--- src/rtl/rs232_baud_gen.sv ---
// RS232 bit-rate and receiver-oversampling enable generator with a runtime
// divisor that is shadowed and applied only at a bit boundary, on resync, or while idle.
module rs232_baud_gen #(
    parameter int unsigned DIV_WIDTH   = 20,
    parameter int unsigned DEFAULT_DIV = 10417,
    parameter int unsigned OVERSAMPLE  = 16
) (
    input  logic                 clk,
    input  logic                 rst,
    input  logic                 en,
    input  logic                 div_load,
    input  logic [DIV_WIDTH-1:0] div_in,
    input  logic                 resync,
    output logic                 clk_rs232_en,
    output logic                 clk_rs232_os_en,
    output logic [DIV_WIDTH-1:0] div_cur
);

    localparam int unsigned          OS_LOG2 = $clog2(OVERSAMPLE);
    localparam logic [DIV_WIDTH-1:0] OS_MIN  = DIV_WIDTH'(OVERSAMPLE);
    localparam logic [DIV_WIDTH-1:0] DEF_RAW = DIV_WIDTH'(DEFAULT_DIV);
    localparam logic [DIV_WIDTH-1:0] DEF_DIV = (DEF_RAW < OS_MIN) ? OS_MIN : DEF_RAW;

    logic [DIV_WIDTH-1:0] r_div_cur;
    logic [DIV_WIDTH-1:0] r_pend;
    logic                 r_pend_v;
    logic [DIV_WIDTH-1:0] r_cnt;
    logic [OS_LOG2-1:0]   r_slot;
    logic                 r_os_en;
    logic                 r_bit_en;

    logic [DIV_WIDTH-1:0] w_base;
    logic [OS_LOG2-1:0]   w_rem;
    logic [DIV_WIDTH-1:0] w_slot_len;
    logic [DIV_WIDTH-1:0] w_div_in_clamped;
    logic                 w_slot_end;
    logic                 w_last_slot;
    logic                 w_os_tick;
    logic                 w_bit_tick;
    logic                 w_xfer;

    // Slot i gets one extra cycle while i < rem so the slots sum exactly to D.
    always_comb begin
        w_base           = r_div_cur >> OS_LOG2;
        w_rem            = r_div_cur[OS_LOG2-1:0];
        w_slot_len       = w_base + DIV_WIDTH'(r_slot < w_rem);
        w_div_in_clamped = (div_in < OS_MIN) ? OS_MIN : div_in;
        // >= rather than == so a divisor shrunk while idle cannot strand cnt past the slot end
        w_slot_end       = (r_cnt >= (w_slot_len - DIV_WIDTH'(1)));
        w_last_slot      = (r_slot == '1);
        w_os_tick        = en && !resync && w_slot_end;
        w_bit_tick       = w_os_tick && w_last_slot;
        w_xfer           = r_pend_v && (resync || !en || w_bit_tick);
    end

    always_ff @(posedge clk) begin
        if (!rst) begin
            r_div_cur <= DEF_DIV;
            r_pend    <= '0;
            r_pend_v  <= 1'b0;
            r_cnt     <= '0;
            r_slot    <= '0;
            r_os_en   <= 1'b0;
            r_bit_en  <= 1'b0;
        end else begin
            r_os_en  <= w_os_tick;
            r_bit_en <= w_bit_tick;

            if (resync) begin
                r_cnt  <= '0;
                r_slot <= '0;
            end else if (en) begin
                if (w_slot_end) begin
                    r_cnt  <= '0;
                    r_slot <= r_slot + OS_LOG2'(1);
                end else begin
                    r_cnt <= r_cnt + DIV_WIDTH'(1);
                end
            end

            if (w_xfer) begin
                r_div_cur <= r_pend;
            end

            // A load coinciding with a transfer becomes the next pending value.
            if (div_load) begin
                r_pend   <= w_div_in_clamped;
                r_pend_v <= 1'b1;
            end else if (w_xfer) begin
                r_pend_v <= 1'b0;
            end
        end
    end

    assign clk_rs232_en    = r_bit_en;
    assign clk_rs232_os_en = r_os_en;
    assign div_cur         = r_div_cur;

endmodule

--- config.mk ---
export PLATFORM = ihp-sg13g2
export DESIGN_NAME = rs232_baud_gen
export DESIGN_NICKNAME = d
export VERILOG_FILES = /design/src/rtl/rs232_baud_gen.sv
export SDC_FILE = /design/constraint.sdc
export NUM_CORES = 1
export LEC_CHECK = 0
export ABC_AREA = 1
export BUFFER_PORTS_ARGS = -buffer_cell sg13g2_buf_2
export CAP_MARGIN = 20
export CORE_ASPECT_RATIO = 0.7
export CORE_MARGIN = 20
export CORE_UTILIZATION = 31
export CTS_CLUSTER_DIAMETER = 100
export DETAILED_ROUTE_END_ITERATION = 8
export PLACE_DENSITY = 0.57
export SLEW_MARGIN = 0
export SYNTH_ARGS = -nofsm -noshare
export SYNTH_HDL_FRONTEND = slang
export SYNTH_SLANG_ARGS = --single-unit
--- constraint.sdc ---
create_clock -name clk -period 2.07 [get_ports clk]
set_input_delay 0 -clock clk [delete_from_list [all_inputs] [get_ports clk]]
set_output_delay 0 -clock clk [all_outputs]
set_load 0.02 [all_outputs]
## Yosys cells after proc, flatten, opt, wreduce, memory -nomap -nowiden

Index checks and enable logic that the tools add are counted.

| word-level totals | value |
|---|---|
| flip-flop bits (word level) | 67 |
| input port bits | 25 |
| logic and storage cells | 31 |

| cells by class | value |
|---|---|
| add/sub/neg operators | 4 |
| $lt $le $gt $ge | 3 |
| equality and inequality tests | 1 |
| muxes and demuxes | 4 |
| bitwise operators | 1 |
| reductions and logical operators | 11 |

Operators with widths:

| operator | number |
|---|---|
| 2-to-1 mux 20 bit | 2 |
| adder 20 x 1 -> 20 bit, second input constant | 1 |
| >= comparator 20 bit | 1 |
| < comparator 20 x 5 -> 1 bit, second input constant | 1 |
| subtractor 17 x 1 -> 18 bit, second input constant | 1 |
| adder 16 x 1 -> 17 bit | 1 |
| adder 4 x 1 -> 4 bit, second input constant | 1 |
| == test 4 bit, second input constant | 1 |
| logical AND 1 bit | 4 |
| < comparator 4 bit | 1 |
| zero test 1 bit | 2 |
| logical OR 1 bit | 2 |
| 2-to-1 mux 1 bit | 2 |
| AND reduction 2 bit | 1 |
| nonzero test 2 bit | 1 |
| OR reduction 2 bit | 1 |
| NOT 1 bit | 1 |

## Longest topological paths before layout

Gate-level depths: netlist (run 1).

| depth | value |
|---|---|
| depth in word-level cells | 10 |
| mapped depth | 30 |

## Worst setup path before layout (run 1)

OpenSTA, ideal clock, no wires.

| timing path | value |
|---|---|
| path kind | register -> register |
| from | register r_div_cur[3] (netlist: div_cur[3]) |
| to | register r_cnt[18] |
| arrival | 2.141 ns |
| path slack | -0.199 ns |
| cell stages (with the launch flop) | 23 |
| buffers on the path | 3 |
| cell sequence | dfrbpq_1 > xor2_1 > nor2_2 > nand2_2 > nand2_2 > nand4_1 > nor3_2 > nand3_1 > nor2_2 > nand2_2 > nor2_2 > nand4_1 > nand3_1 > nand3_1 > nor2_1 > nand2_1 > nand2_2 > nand3_1 > buf_2 > nand2_1 > buf_4 > buf_8 > nor3_1 |

| between the ends | value |
|---|---|
| longest elaborated chain between the ends | 5 |

RTL lines:

| element | RTL line | text |
|---|---|---|
| from (decl) | 24 | `logic [DIV_WIDTH-1:0] r_div_cur;` |
| from (signal assigned) | 82 | `r_div_cur <= r_pend;` |
| < comparator 4 bit | 46 | `w_slot_len = w_base + DIV_WIDTH'(r_slot < w_rem);` |
| adder 16 x 1 -> 17 bit | 46 |  |
| subtractor 17 x 1 -> 18 bit | 49 | `w_slot_end = (r_cnt >= (w_slot_len - DIV_WIDTH'(1)));` |
| >= comparator 20 bit | 49 |  |
| 2-to-1 mux 20 bit | 73 | `if (w_slot_end) begin` |
| to (signal assigned) | 77 | `r_cnt <= r_cnt + DIV_WIDTH'(1);` |
| to (decl) | 27 | `logic [DIV_WIDTH-1:0] r_cnt;` |

Every way passes these cells.
A chain may end at the register's enable or synchronous reset.

## Final worst setup path (run 1)

| timing path | value |
|---|---|
| from | register r_slot[0] |
| to | register r_div_cur[16] (netlist: div_cur[16]) |

| between the ends | value |
|---|---|
| longest elaborated chain between the ends | 8 |
| elaborated cells on any way between the ends | 9 |
| classes of those cells | add/sub (2); order compare (2); eq/ne (1); reduce/logical (4) |

RTL lines:

| element | RTL line | text |
|---|---|---|
| from (decl) | 28 | `logic [OS_LOG2-1:0] r_slot;` |
| from (signal assigned) | 75 | `r_slot <= r_slot + OS_LOG2'(1);` |
| < comparator 4 bit | 46 |  |
| adder 16 x 1 -> 17 bit | 46 |  |
| subtractor 17 x 1 -> 18 bit | 49 |  |
| >= comparator 20 bit | 49 |  |
| logical AND 1 bit | 51 | `w_os_tick = en && !resync && w_slot_end;` |
| logical AND 1 bit (*) | 52 | `w_bit_tick = w_os_tick && w_last_slot;` |
| logical OR 1 bit (*) | 53 | `w_xfer = r_pend_v && (resync \|\| !en \|\| w_bit_tick);` |
| logical AND 1 bit (*) | 53 |  |

Every way passes the cells marked *; elsewhere a longest branch is shown, timed or not.

==> impl_metrics.py, run 1 <==
metrics = {
    "setup_path": {
        "cp_common_cell": "nand2_2",
        "path_delay_family": "simple AND/OR/NAND/NOR gates",
        "arrival_ns": 2.60,
        "critPathMaxStageDelay_ns": 0.19,
        "slowest_stage": "dfrbpq_1",
        "critPathRequiredTime_ns": 2.26,
        "crit_path_max_fanout": 6,
        "cp-end-kind": "flip-flop",
        "critPathBufInv": 4,
        "critPathLaunchType": "flip-flop",
        "worstSetupPathType": "flip-flop to flip-flop",
    },
    "place": {
        "io_buffer_count": 46,
        "dp.final_hpwl_um": 10600,
        "dp.cells": 667,
        "placed_area_um2": 8140,
        "place_congestion": 0.529,
    },
    "synth": {
        "seq_area_frac_synth_pct": 48.5,
        "synth_area_um2": 6770,
        "ys_seq_elements": 67,
        "ys.warnings.count": 1,
        "synth_area_per_cell_um2": 13.7,
        "syn_inst": 494,
        "synth_cell_types": 27,
    },
    "grt": {
        "globalRouteOverflowTotal": 0,
        "grt_max_degree": 17,
        "grt_pass1_vias": 3814,
        "antenna_found_initial": 0,
        "grt_pass1_wl_um": 22200,
        "grt_use_total_pct": 5.48,
    },
    "sta": {
        "setup_viol": 47,
        "rsz0062_at_grt": "yes",
        "fin_ws_ns": -0.340,
        "skew_ns": 0.0184,
        "timing.final.crit_share_pct": 116,
        "tightest_slew_ns": 0.259,
        "clock.fmax_mhz": 415,
        "fanout_violations": 1,
        "finalHoldViolCount": 0,
        "fin_crit_ns": 2.41,
        "finalMaxSlewViolations": 0,
        "fin_tns_setup_ns": -12.40,
        "relSlewSlack_pct": 89.7,
    },
    "cells_and_area": {
        "final_core_util_pct": 46.1,
        "fin_area_um2": 9810,
        "regArea_um2": 3290,
        "stdcell_count": 739,
        "fill_cells": 1322,
        "fin_nets": 751,
        "multiInputGateArea_um2": 3150,
        "drive_above_1_share_pct": 19.5,
        "diodes": 0,
        "area_growth_pct": 44.9,
    },
    "drt": {
        "vias": 3621,
        "drtPass1Iterations": 4,
        "drt-initial-drc-count": 141,
        "wl_per_cell_um": 18.9,
        "drc": 0,
        "vias_per_cell": 4.90,
        "ant_nets": 0,
        "drt-total-wl_um": 14000,
    },
    "die": {
        "start_util_pct": 31.8,
        "die_h_um": 164,
        "fp-row-count": 32,
        "die_x_um": 217,
        "taps": 0,
        "dieArea_um2": 35500,
        "core_area_um2": 21300,
        "io_pins": 47,
    },
    "min_path": {
        "hp-class": "primary input to flip-flop",
    },
    "power_and_ir_drop": {
        "finalPower_w": 0.00379,
        "leakage_nw": 771,
        "power_density_nw_per_um2": 386,
        "ir_worst_vdd_uv": 10800,
    },
    "run_status": {
        "status": "finished, violations left",
        "violations": "max-fanout violations, negative setup slack",
    },
    "clock_tree": {
        "clock-sinks": 67,
        "cts_tree": "done",
        "cts_buffer_depth": 2,
        "cts_htree_levels": 4,
        "clk_pin_slew_worst_paths_ns": 0.03,
        "cts_buffers": 17,
        "cts-root-buf": "buf_8",
        "clk_latency_ns": 0.31,
    },
    "flow_run": {
        "cap_viol_max_count": 0,
    },
}
[path summary, 6_finish.rpt]
kind	start	endpoint	slack [ns]	cells past startpoint
setup / recovery	r_slot[0]	div_cur[16]	-0.34	26
hold / removal	div_in[8]	r_pend[1]	0.08	5
hold reg to reg	r_pend[10]	r_pend[10]	0.30	2
setup reg to reg	r_slot[0]	div_cur[16]	-0.34	26
[Yosys cell counts, drive strengths merged]
| library cell | number | area share, % |
|---|---|---|
| xor2 | 2 | 0.43 |
| xnor2 | 9 | 1.9 |
| dfrbpq | 67 | 48 |
| a21oi | 39 | 5.2 |
| buf | 19 | 2.7 |
| a22oi | 1 | 0.16 |
| tiehi | 1 | 0.11 |
| nor2b | 17 | 2.3 |
| a221oi | 1 | 0.21 |
| nand4 | 7 | 1.1 |
| nand2b | 5 | 0.67 |
| and2 | 1 | 0.13 |
| nand3 | 45 | 6.0 |
| o21ai | 23 | 3.1 |
| a21o | 1 | 0.19 |
| nor3 | 21 | 3.0 |
| nand2 | 101 | 11 |
| nor4 | 5 | 0.80 |
| nor2 | 59 | 6.6 |
| inv | 70 | 5.7 |
[per-stage QoR]
| stage | setup slack (ns) | hold slack (ns) |
|---|---|---|
| global placement | -0.308 | 0.156 |
| detailed placement | -0.343 | 0.163 |
| CTS | -0.296 | 0.00549 |
| finish | -0.340 | 0.0800 |
| global route | -0.563 | 0.0973 |
| floorplan | -0.179 | 0.104 |
[routing by layer]
metal | GRT usage [%] | wire, um
Metal5 | 0 | 0
Metal2 | 13.3 | 7560
Metal4 | 0 | 177
Metal3 | 9.14 | 6260
[sequential cells by signal, summed over array words and instances, names as in the netlist]
register	flops
r_pend	20
r_cnt	20
clk_rs232_os_en	1
clk_rs232_en	1
r_pend_v	1
r_slot	4
div_cur	20
[report_power, final]
group          switching [W]  total, W  internal, W
logic               0.000152  0.000283     0.000132
registers          0.0000232   0.00183      0.00180
clock network       0.000495   0.00168      0.00119
total               0.000670   0.00379      0.00312
[worst reg2reg max path, delay by kind of cell (launching register included)]
family / cells / stage delay, ns
AND/OR/NAND/NOR: 22 / 1.77
flip-flops: 1 / 0.19
buffers and inverters: 4 / 0.36
[layout by cell type, fill, tap and decap left out, types with 13 or more instances in the layout]
master,netlist,final
dlygate4sd3_1,0,25
tiehi,1,67
dfrbpq_1,67,63
nor2_2,6,14
nor2b_1,17,13
nor3_2,2,19
nand2_1,95,82
nand3_1,45,45
nand2_2,6,19
buf_1,11,81
nor2_1,53,45
buf_2,4,51
buf_16,0,16
inv_1,69,82
a21oi_1,39,35
o21ai_1,23,23
[logic make-up (layout without fill, tap and decap cells)]
kind of cell / after synthesis / after routing / share of synthesized area [%]
flops: 67 / 67 / 48.5
simple gates: 261 / 261 / 31.9
compound gates: 65 / 65 / 8.87
xor+xnor: 11 / 11 / 2.36
buf+inv: 89 / 268 / 8.36
other cells: 1 / 67 / 0.107
[layout make-up]
class	count	share of cell area (%)
clock inverter	13	0.721
timing repair buffer	166	17.0
multi-input combinational	337	32.1
inverter	70	3.90
tie	67	4.95
sequential	67	33.5
clock buffer	19	7.78
[timing repair]
| action | in CTS | in global routing |
|---|---|---|
| hold endpoints to repair | 23 | 1 |
| hold buffers | 24 | 1 |
| gates resized for setup | 32 | 29 |
| pin swaps | 7 | 2 |
| setup buffers | 12 | 6 |
| setup endpoints to repair | 47 | 47 |
Power figures use the tool's default switching activity.
==> inputs of run 2 (changes only) <==
--- a/constraint.sdc
+++ b/constraint.sdc
@@ -3,2 +3,2 @@
 set_output_delay 0 -clock clk [all_outputs]
-set_load 0.02 [all_outputs]
+set_load 0.1 [all_outputs]
==> impl_metrics.py, run 2 (synthesized netlist as in run 1, its figures left out) <==
metrics = {
    "run_status": {
        "status": "finished, violations left",
        "violations": "max-fanout violations, negative setup slack",
    },
    "die": {
        "io_pins": 47,
        "fp-row-count": 32,
        "dieArea_um2": 35500,
        "die_x_um": 217,
        "die_h_um": 164,
        "core_area_um2": 21300,
        "start_util_pct": 31.8,
        "taps": 0,
    },
    "setup_path": {
        "cp-end-kind": "flip-flop",
        "worstSetupPathType": "flip-flop to flip-flop",
        "critPathRequiredTime_ns": 2.24,
        "arrival_ns": 2.61,
        "r2r-start": "r_slot[2]",
        "critPathLaunchType": "flip-flop",
        "crit_path_max_fanout": 8,
        "worstSetupStartpoint": "r_slot[2]",
        "critPathMaxStageDelay_ns": 0.19,
        "slowest_stage": "dfrbpq_2",
        "cp_common_cell": "nand2_2",
    },
    "cells_and_area": {
        "final_core_util_pct": 46.1,
        "layout_common_cells": "buf_1 (87), inv_1 (82), tiehi (67)",
        "multiInputGateArea_um2": 3210,
        "fin_nets": 755,
        "fin_area_um2": 9820,
        "drive_above_1_share_pct": 21.9,
        "final_common_cell": "buf_1",
        "regArea_um2": 3290,
        "area_growth_pct": 45.1,
        "fill_cells": 1310,
        "diodes": 0,
    },
    "drt": {
        "vias_per_cell": 4.96,
        "ant_nets": 0,
        "vias": 3679,
        "drt-initial-drc-count": 144,
        "wl_per_cell_um": 19.3,
        "drt-total-wl_um": 14300,
        "drc": 0,
        "drtPass1Iterations": 4,
    },
    "place": {
        "placed_area_um2": 8170,
        "dp.final_hpwl_um": 10900,
        "place_congestion": 0.525,
        "io_buffer_count": 46,
    },
    "sta": {
        "rsz0062_at_grt": "yes",
        "timing.final.crit_share_pct": 118,
        "finalHoldViolCount": 0,
        "tightest_slew_ns": 0.273,
        "relSlewSlack_pct": 89.1,
        "fanout_violations": 1,
        "skew_ns": 0.00396,
        "fin_crit_ns": 2.44,
        "timing.hold.ws_ns": 0.0292,
        "setup_viol": 47,
        "finalMaxSlewViolations": 0,
        "clock.fmax_mhz": 410,
        "fin_ws_ns": -0.371,
    },
    "power_and_ir_drop": {
        "ir_worst_vdd_uv": 8710,
        "finalPower_w": 0.00385,
        "leakage_nw": 776,
        "p_int_w": 0.00311,
        "comb_power_share_pct": 9.3,
        "pwr-share-clk_pct": 43.2,
        "power_density_nw_per_um2": 392,
        "sequentialPowerShare_pct": 47.5,
        "p_sw_share_pct": 19.2,
        "power.switching_w": 0.000741,
    },
    "grt": {
        "grt_pass1_wl_um": 22100,
        "grt_use_total_pct": 5.49,
        "globalRouteOverflowTotal": 0,
        "grt_max_degree": 17,
        "antenna_found_initial": 0,
        "metal2_usage_pct": 13.4,
        "use_metal3_pct": 8.97,
        "metal4_usage_pct": 0.128,
        "grt_pass1_vias": 3672,
        "top_usage_layer": "Metal2",
    },
    "clock_tree": {
        "cts-root-buf": "buf_8",
        "clock-sinks": 67,
        "cts_htree_levels": 4,
        "cts_tree": "done",
        "clk_latency_ns": 0.29,
        "cts_buffer_depth": 2,
        "cts_buffers": 17,
        "clk_pin_slew_worst_paths_ns": 0.03,
    },
    "flow_run": {
        "cap_viol_max_count": 0,
    },
    "min_path": {
        "hp-class": "primary input to flip-flop",
        "hp-start": "en",
    },
}
run 2: cell types whose count changed in the layout (fill, tap and decap cells not counted), moves of 4 or more:
| cell | change |
|---|---|
| buf_1 | +6 |
| buf_4 | -4 |
| nand2_1 | -17 |
| nand2_2 | +17 |
run 2: area by class of cell:
type	instances	share of cell area (%)
Multi-Input combinational cell	337	32.7
Sequential cell	67	33.5
Clock buffer	17	7.63
Tie cell	67	4.95
Inverter	70	3.90
Clock inverter	13	0.720
Timing Repair Buffer	170	16.6
run 2: power groups by stage:
stage	Combinational, W	Sequential [W]	Clock (W)
floorplan	0.000139	0.00192	0
global placement	0.000304	0.00184	0
detailed placement	0.000306	0.00184	0
CTS	0.000342	0.00183	0.00169
global route	0.000390	0.00183	0.00175
finish	0.000358	0.00183	0.00166
run 2: worst paths after layout:
kind | cells past startpoint | slack, ns | endpoint
max reg2reg | 29 | -0.37 | r_cnt[10]
max | 29 | -0.37 | r_cnt[10]
min reg2reg | 2 | 0.29 | r_pend[6]
min | 5 | 0.03 | r_cnt[4]
run 2: critical path: cells and delay by family, from the launching register on:
kind | cells | cell delay (ns)
simple gates | 20 | 1.34
buf+inv | 7 | 0.58
xor+xnor | 1 | 0.11
flops | 1 | 0.19
compound gates | 1 | 0.09
run 2: what timing repair did:
| action | 4_1_cts | 5_1_grt |
|---|---|---|
| pin swaps | 8 | 18 |
| setup buffers | 17 | 11 |
| resized for setup | 18 | 45 |
| hold endpoints to repair | 22 | 0 |
| setup endpoints to repair | 46 | 47 |
| hold buffers | 24 | 0 |
run 2: per-stage QoR:
| stage | setup TNS [ns] | std cells | setup slack, ns |
|---|---|---|---|
| floorplan | -12.45 | 560 | -0.313 |
| global placement | -7.64 | 665 | -0.285 |
| detailed placement | -11.17 | 665 | -0.377 |
| CTS | -12.25 | 734 | -0.316 |
| global route | -24.86 | 741 | -0.597 |
| finish | -14.54 | 741 | -0.371 |
run 2: per-layer routing:
metal,wire (um),part of all wire [%]
Metal2,7740,54
Metal4,265,1.9
Metal3,6310,44
Metal5,0,0
==> inputs of run 3 (changes only) <==
Settings changed: MAX_ROUTING_LAYER set to Metal4.
==> impl_metrics.py, run 3 (synthesized netlist as in run 1, its figures left out) <==
metrics = {
    "run_status": {
        "status": "finished, violations left",
        "violations": "max-fanout violations, negative setup slack",
    },
    "clock_tree": {
        "cts_htree_levels": 4,
        "clk_pin_slew_worst_paths_ns": 0.03,
        "clk_latency_ns": 0.30,
        "cts_buffer_depth": 2,
        "cts_tree": "done",
        "cts-root-buf": "buf_8",
        "cts_buffers": 17,
        "clock-sinks": 67,
    },
    "drt": {
        "drtPass1Iterations": 4,
        "wl_per_cell_um": 19.3,
        "drc": 0,
        "vias_per_cell": 4.93,
        "drt-total-wl_um": 14300,
        "drt-initial-drc-count": 170,
        "ant_nets": 0,
        "vias": 3659,
    },
    "grt": {
        "grt_max_degree": 17,
        "grt_pass1_vias": 3703,
        "globalRouteOverflowTotal": 0,
        "antenna_found_initial": 0,
        "grt_pass1_wl_um": 22100,
        "grt_use_total_pct": 7.67,
    },
    "power_and_ir_drop": {
        "leakage_nw": 776,
        "ir_worst_vdd_uv": 11900,
        "power_density_nw_per_um2": 392,
    },
    "sta": {
        "timing.final.crit_share_pct": 118,
        "fin_ws_ns": -0.365,
        "relSlewSlack_pct": 89.1,
        "skew_ns": 0.0105,
        "finalHoldViolCount": 0,
        "fin_tns_setup_ns": -14.28,
        "rsz0062_at_grt": "yes",
        "clock.fmax_mhz": 411,
        "finalMaxSlewViolations": 0,
        "timing.hold.ws_ns": 0.0254,
        "tightest_slew_ns": 0.273,
        "setup_viol": 47,
        "fin_crit_ns": 2.43,
        "fanout_violations": 1,
    },
    "setup_path": {
        "r2r-start": "r_slot[2]",
        "worstSetupPathType": "flip-flop to flip-flop",
        "worstSetupStartpoint": "r_slot[2]",
        "arrival_ns": 2.60,
        "crit_path_max_fanout": 8,
        "crit-reg2reg-capture": "div_cur[10]",
        "reg2reg_depth": 24,
        "rrSetupSlack_ns": -0.36,
        "critPathRequiredTime_ns": 2.24,
        "critPathLaunchType": "flip-flop",
        "cp-end-kind": "flip-flop",
    },
    "place": {
        "place_congestion": 0.653,
        "io_buffer_count": 46,
        "dp.final_hpwl_um": 10900,
        "dpl_worst_slack_ns": -0.377,
    },
    "die": {
        "core_area_um2": 21300,
        "io_pins": 47,
        "taps": 0,
        "die_h_um": 164,
        "die_x_um": 217,
        "start_util_pct": 31.8,
        "fp-row-count": 32,
        "dieArea_um2": 35500,
    },
    "min_path": {
        "min_path_cells": 5,
        "hp-start": "en",
        "hold_path_end": "r_cnt[4]",
        "hp-class": "primary input to flip-flop",
    },
    "cells_and_area": {
        "multiInputGateArea_um2": 3190,
        "fill_cells": 1308,
        "diodes": 0,
        "final_common_cell": "buf_1",
        "regArea_um2": 3290,
        "area_growth_pct": 45.1,
        "fin_nets": 756,
        "drive_above_1_share_pct": 21.3,
        "layout_common_cells": "buf_1 (86), inv_1 (81), nand2_1 (69)",
    },
    "flow_run": {
        "cap_viol_max_count": 0,
    },
}
run 3: cell types whose count changed in the layout (fill, tap and decap cells not counted), moves of 2 or more:
cell / previous run / this run
nor2_2: 17 / 15
nand2_2: 36 / 32
nor2b_1: 12 / 14
nor2_1: 42 / 44
nand2_1: 65 / 69
nor2b_2: 5 / 3
run 3: per-layer routing:
layer	global-route usage, %	vias up	routed length [um]
Metal4	0.0899	0	211
Metal3	8.89	48	6320
Metal1	-	2054	-
Metal2	13.6	1557	7770
Metal5	-	-	0
run 3: worst max-delay path by stage:
| stage | endpoint | depth (start not counted) |
|---|---|---|
| after floorplan | div_cur[18] | 24 |
| after global placement | div_cur[10] | 26 |
| after detailed placement | div_cur[10] | 24 |
| after CTS | div_cur[10] | 24 |
| after global routing | div_cur[10] | 25 |
| final | div_cur[10] | 24 |
run 3: final cells by class:
class | instances | area share (%)
tie cells | 67 | 4.95
repair buffers | 171 | 16.8
multi-input cells | 337 | 32.5
flip-flops and latches | 67 | 33.5
clock inverters | 13 | 0.720
inverters | 70 | 3.92
clock buffers | 17 | 7.63
run 3: power breakdown:
part | switching, W | internal (W)
combinational | 0.000226 | 0.000129
sequential | 0.0000235 | 0.00181
clock | 0.000489 | 0.00117
run 3: stage by stage:
| stage | total power [W] | std cells | cell area, um^2 | utilization (%) |
|---|---|---|---|---|
| 5_1_grt | 0.00398 | 742 | 9820 | 46.1 |
| 3_3_place_gp | 0.00215 | 665 | 8170 | 38.3 |
| 3_5_place_dp | 0.00215 | 665 | 8170 | 38.3 |
| 2_1_floorplan | 0.00206 | 560 | 7370 | - |
| 4_1_cts | 0.00387 | 734 | 9570 | 44.9 |
| 6_report | 0.00385 | 742 | 9820 | 46.1 |
run 3: what timing repair did:
action	CTS	global route
resized for setup	18	41
endpoints found under the setup margin	46	47
hold buffers	24	0
setup buffers	17	10
pin swaps	8	18
endpoints found under the hold margin	22	0
run 3: worst max-delay path, stage by stage (launching register included):
cell	delay, ns
dfrbpq_2	0.19
xor2_1	0.11
nor2_2	0.06
nand2_2	0.07
nand2_2	0.04
nand4_1	0.13
nor3_2	0.12
nand3_1	0.13
nor2_2	0.08
nand2_2	0.06
nor2_2	0.12
nand3_1	0.14
nand2_2	0.06
nand2_1	0.05
nand2_1	0.07
nand3_1	0.10
nor2_1	0.10
nand2_2	0.06
nand2_2	0.04
nand3_1	0.12
nand2_2	0.09
nand2_2	0.11
buf_4	0.12
nand2_1	0.04
nor2b_2	0.11
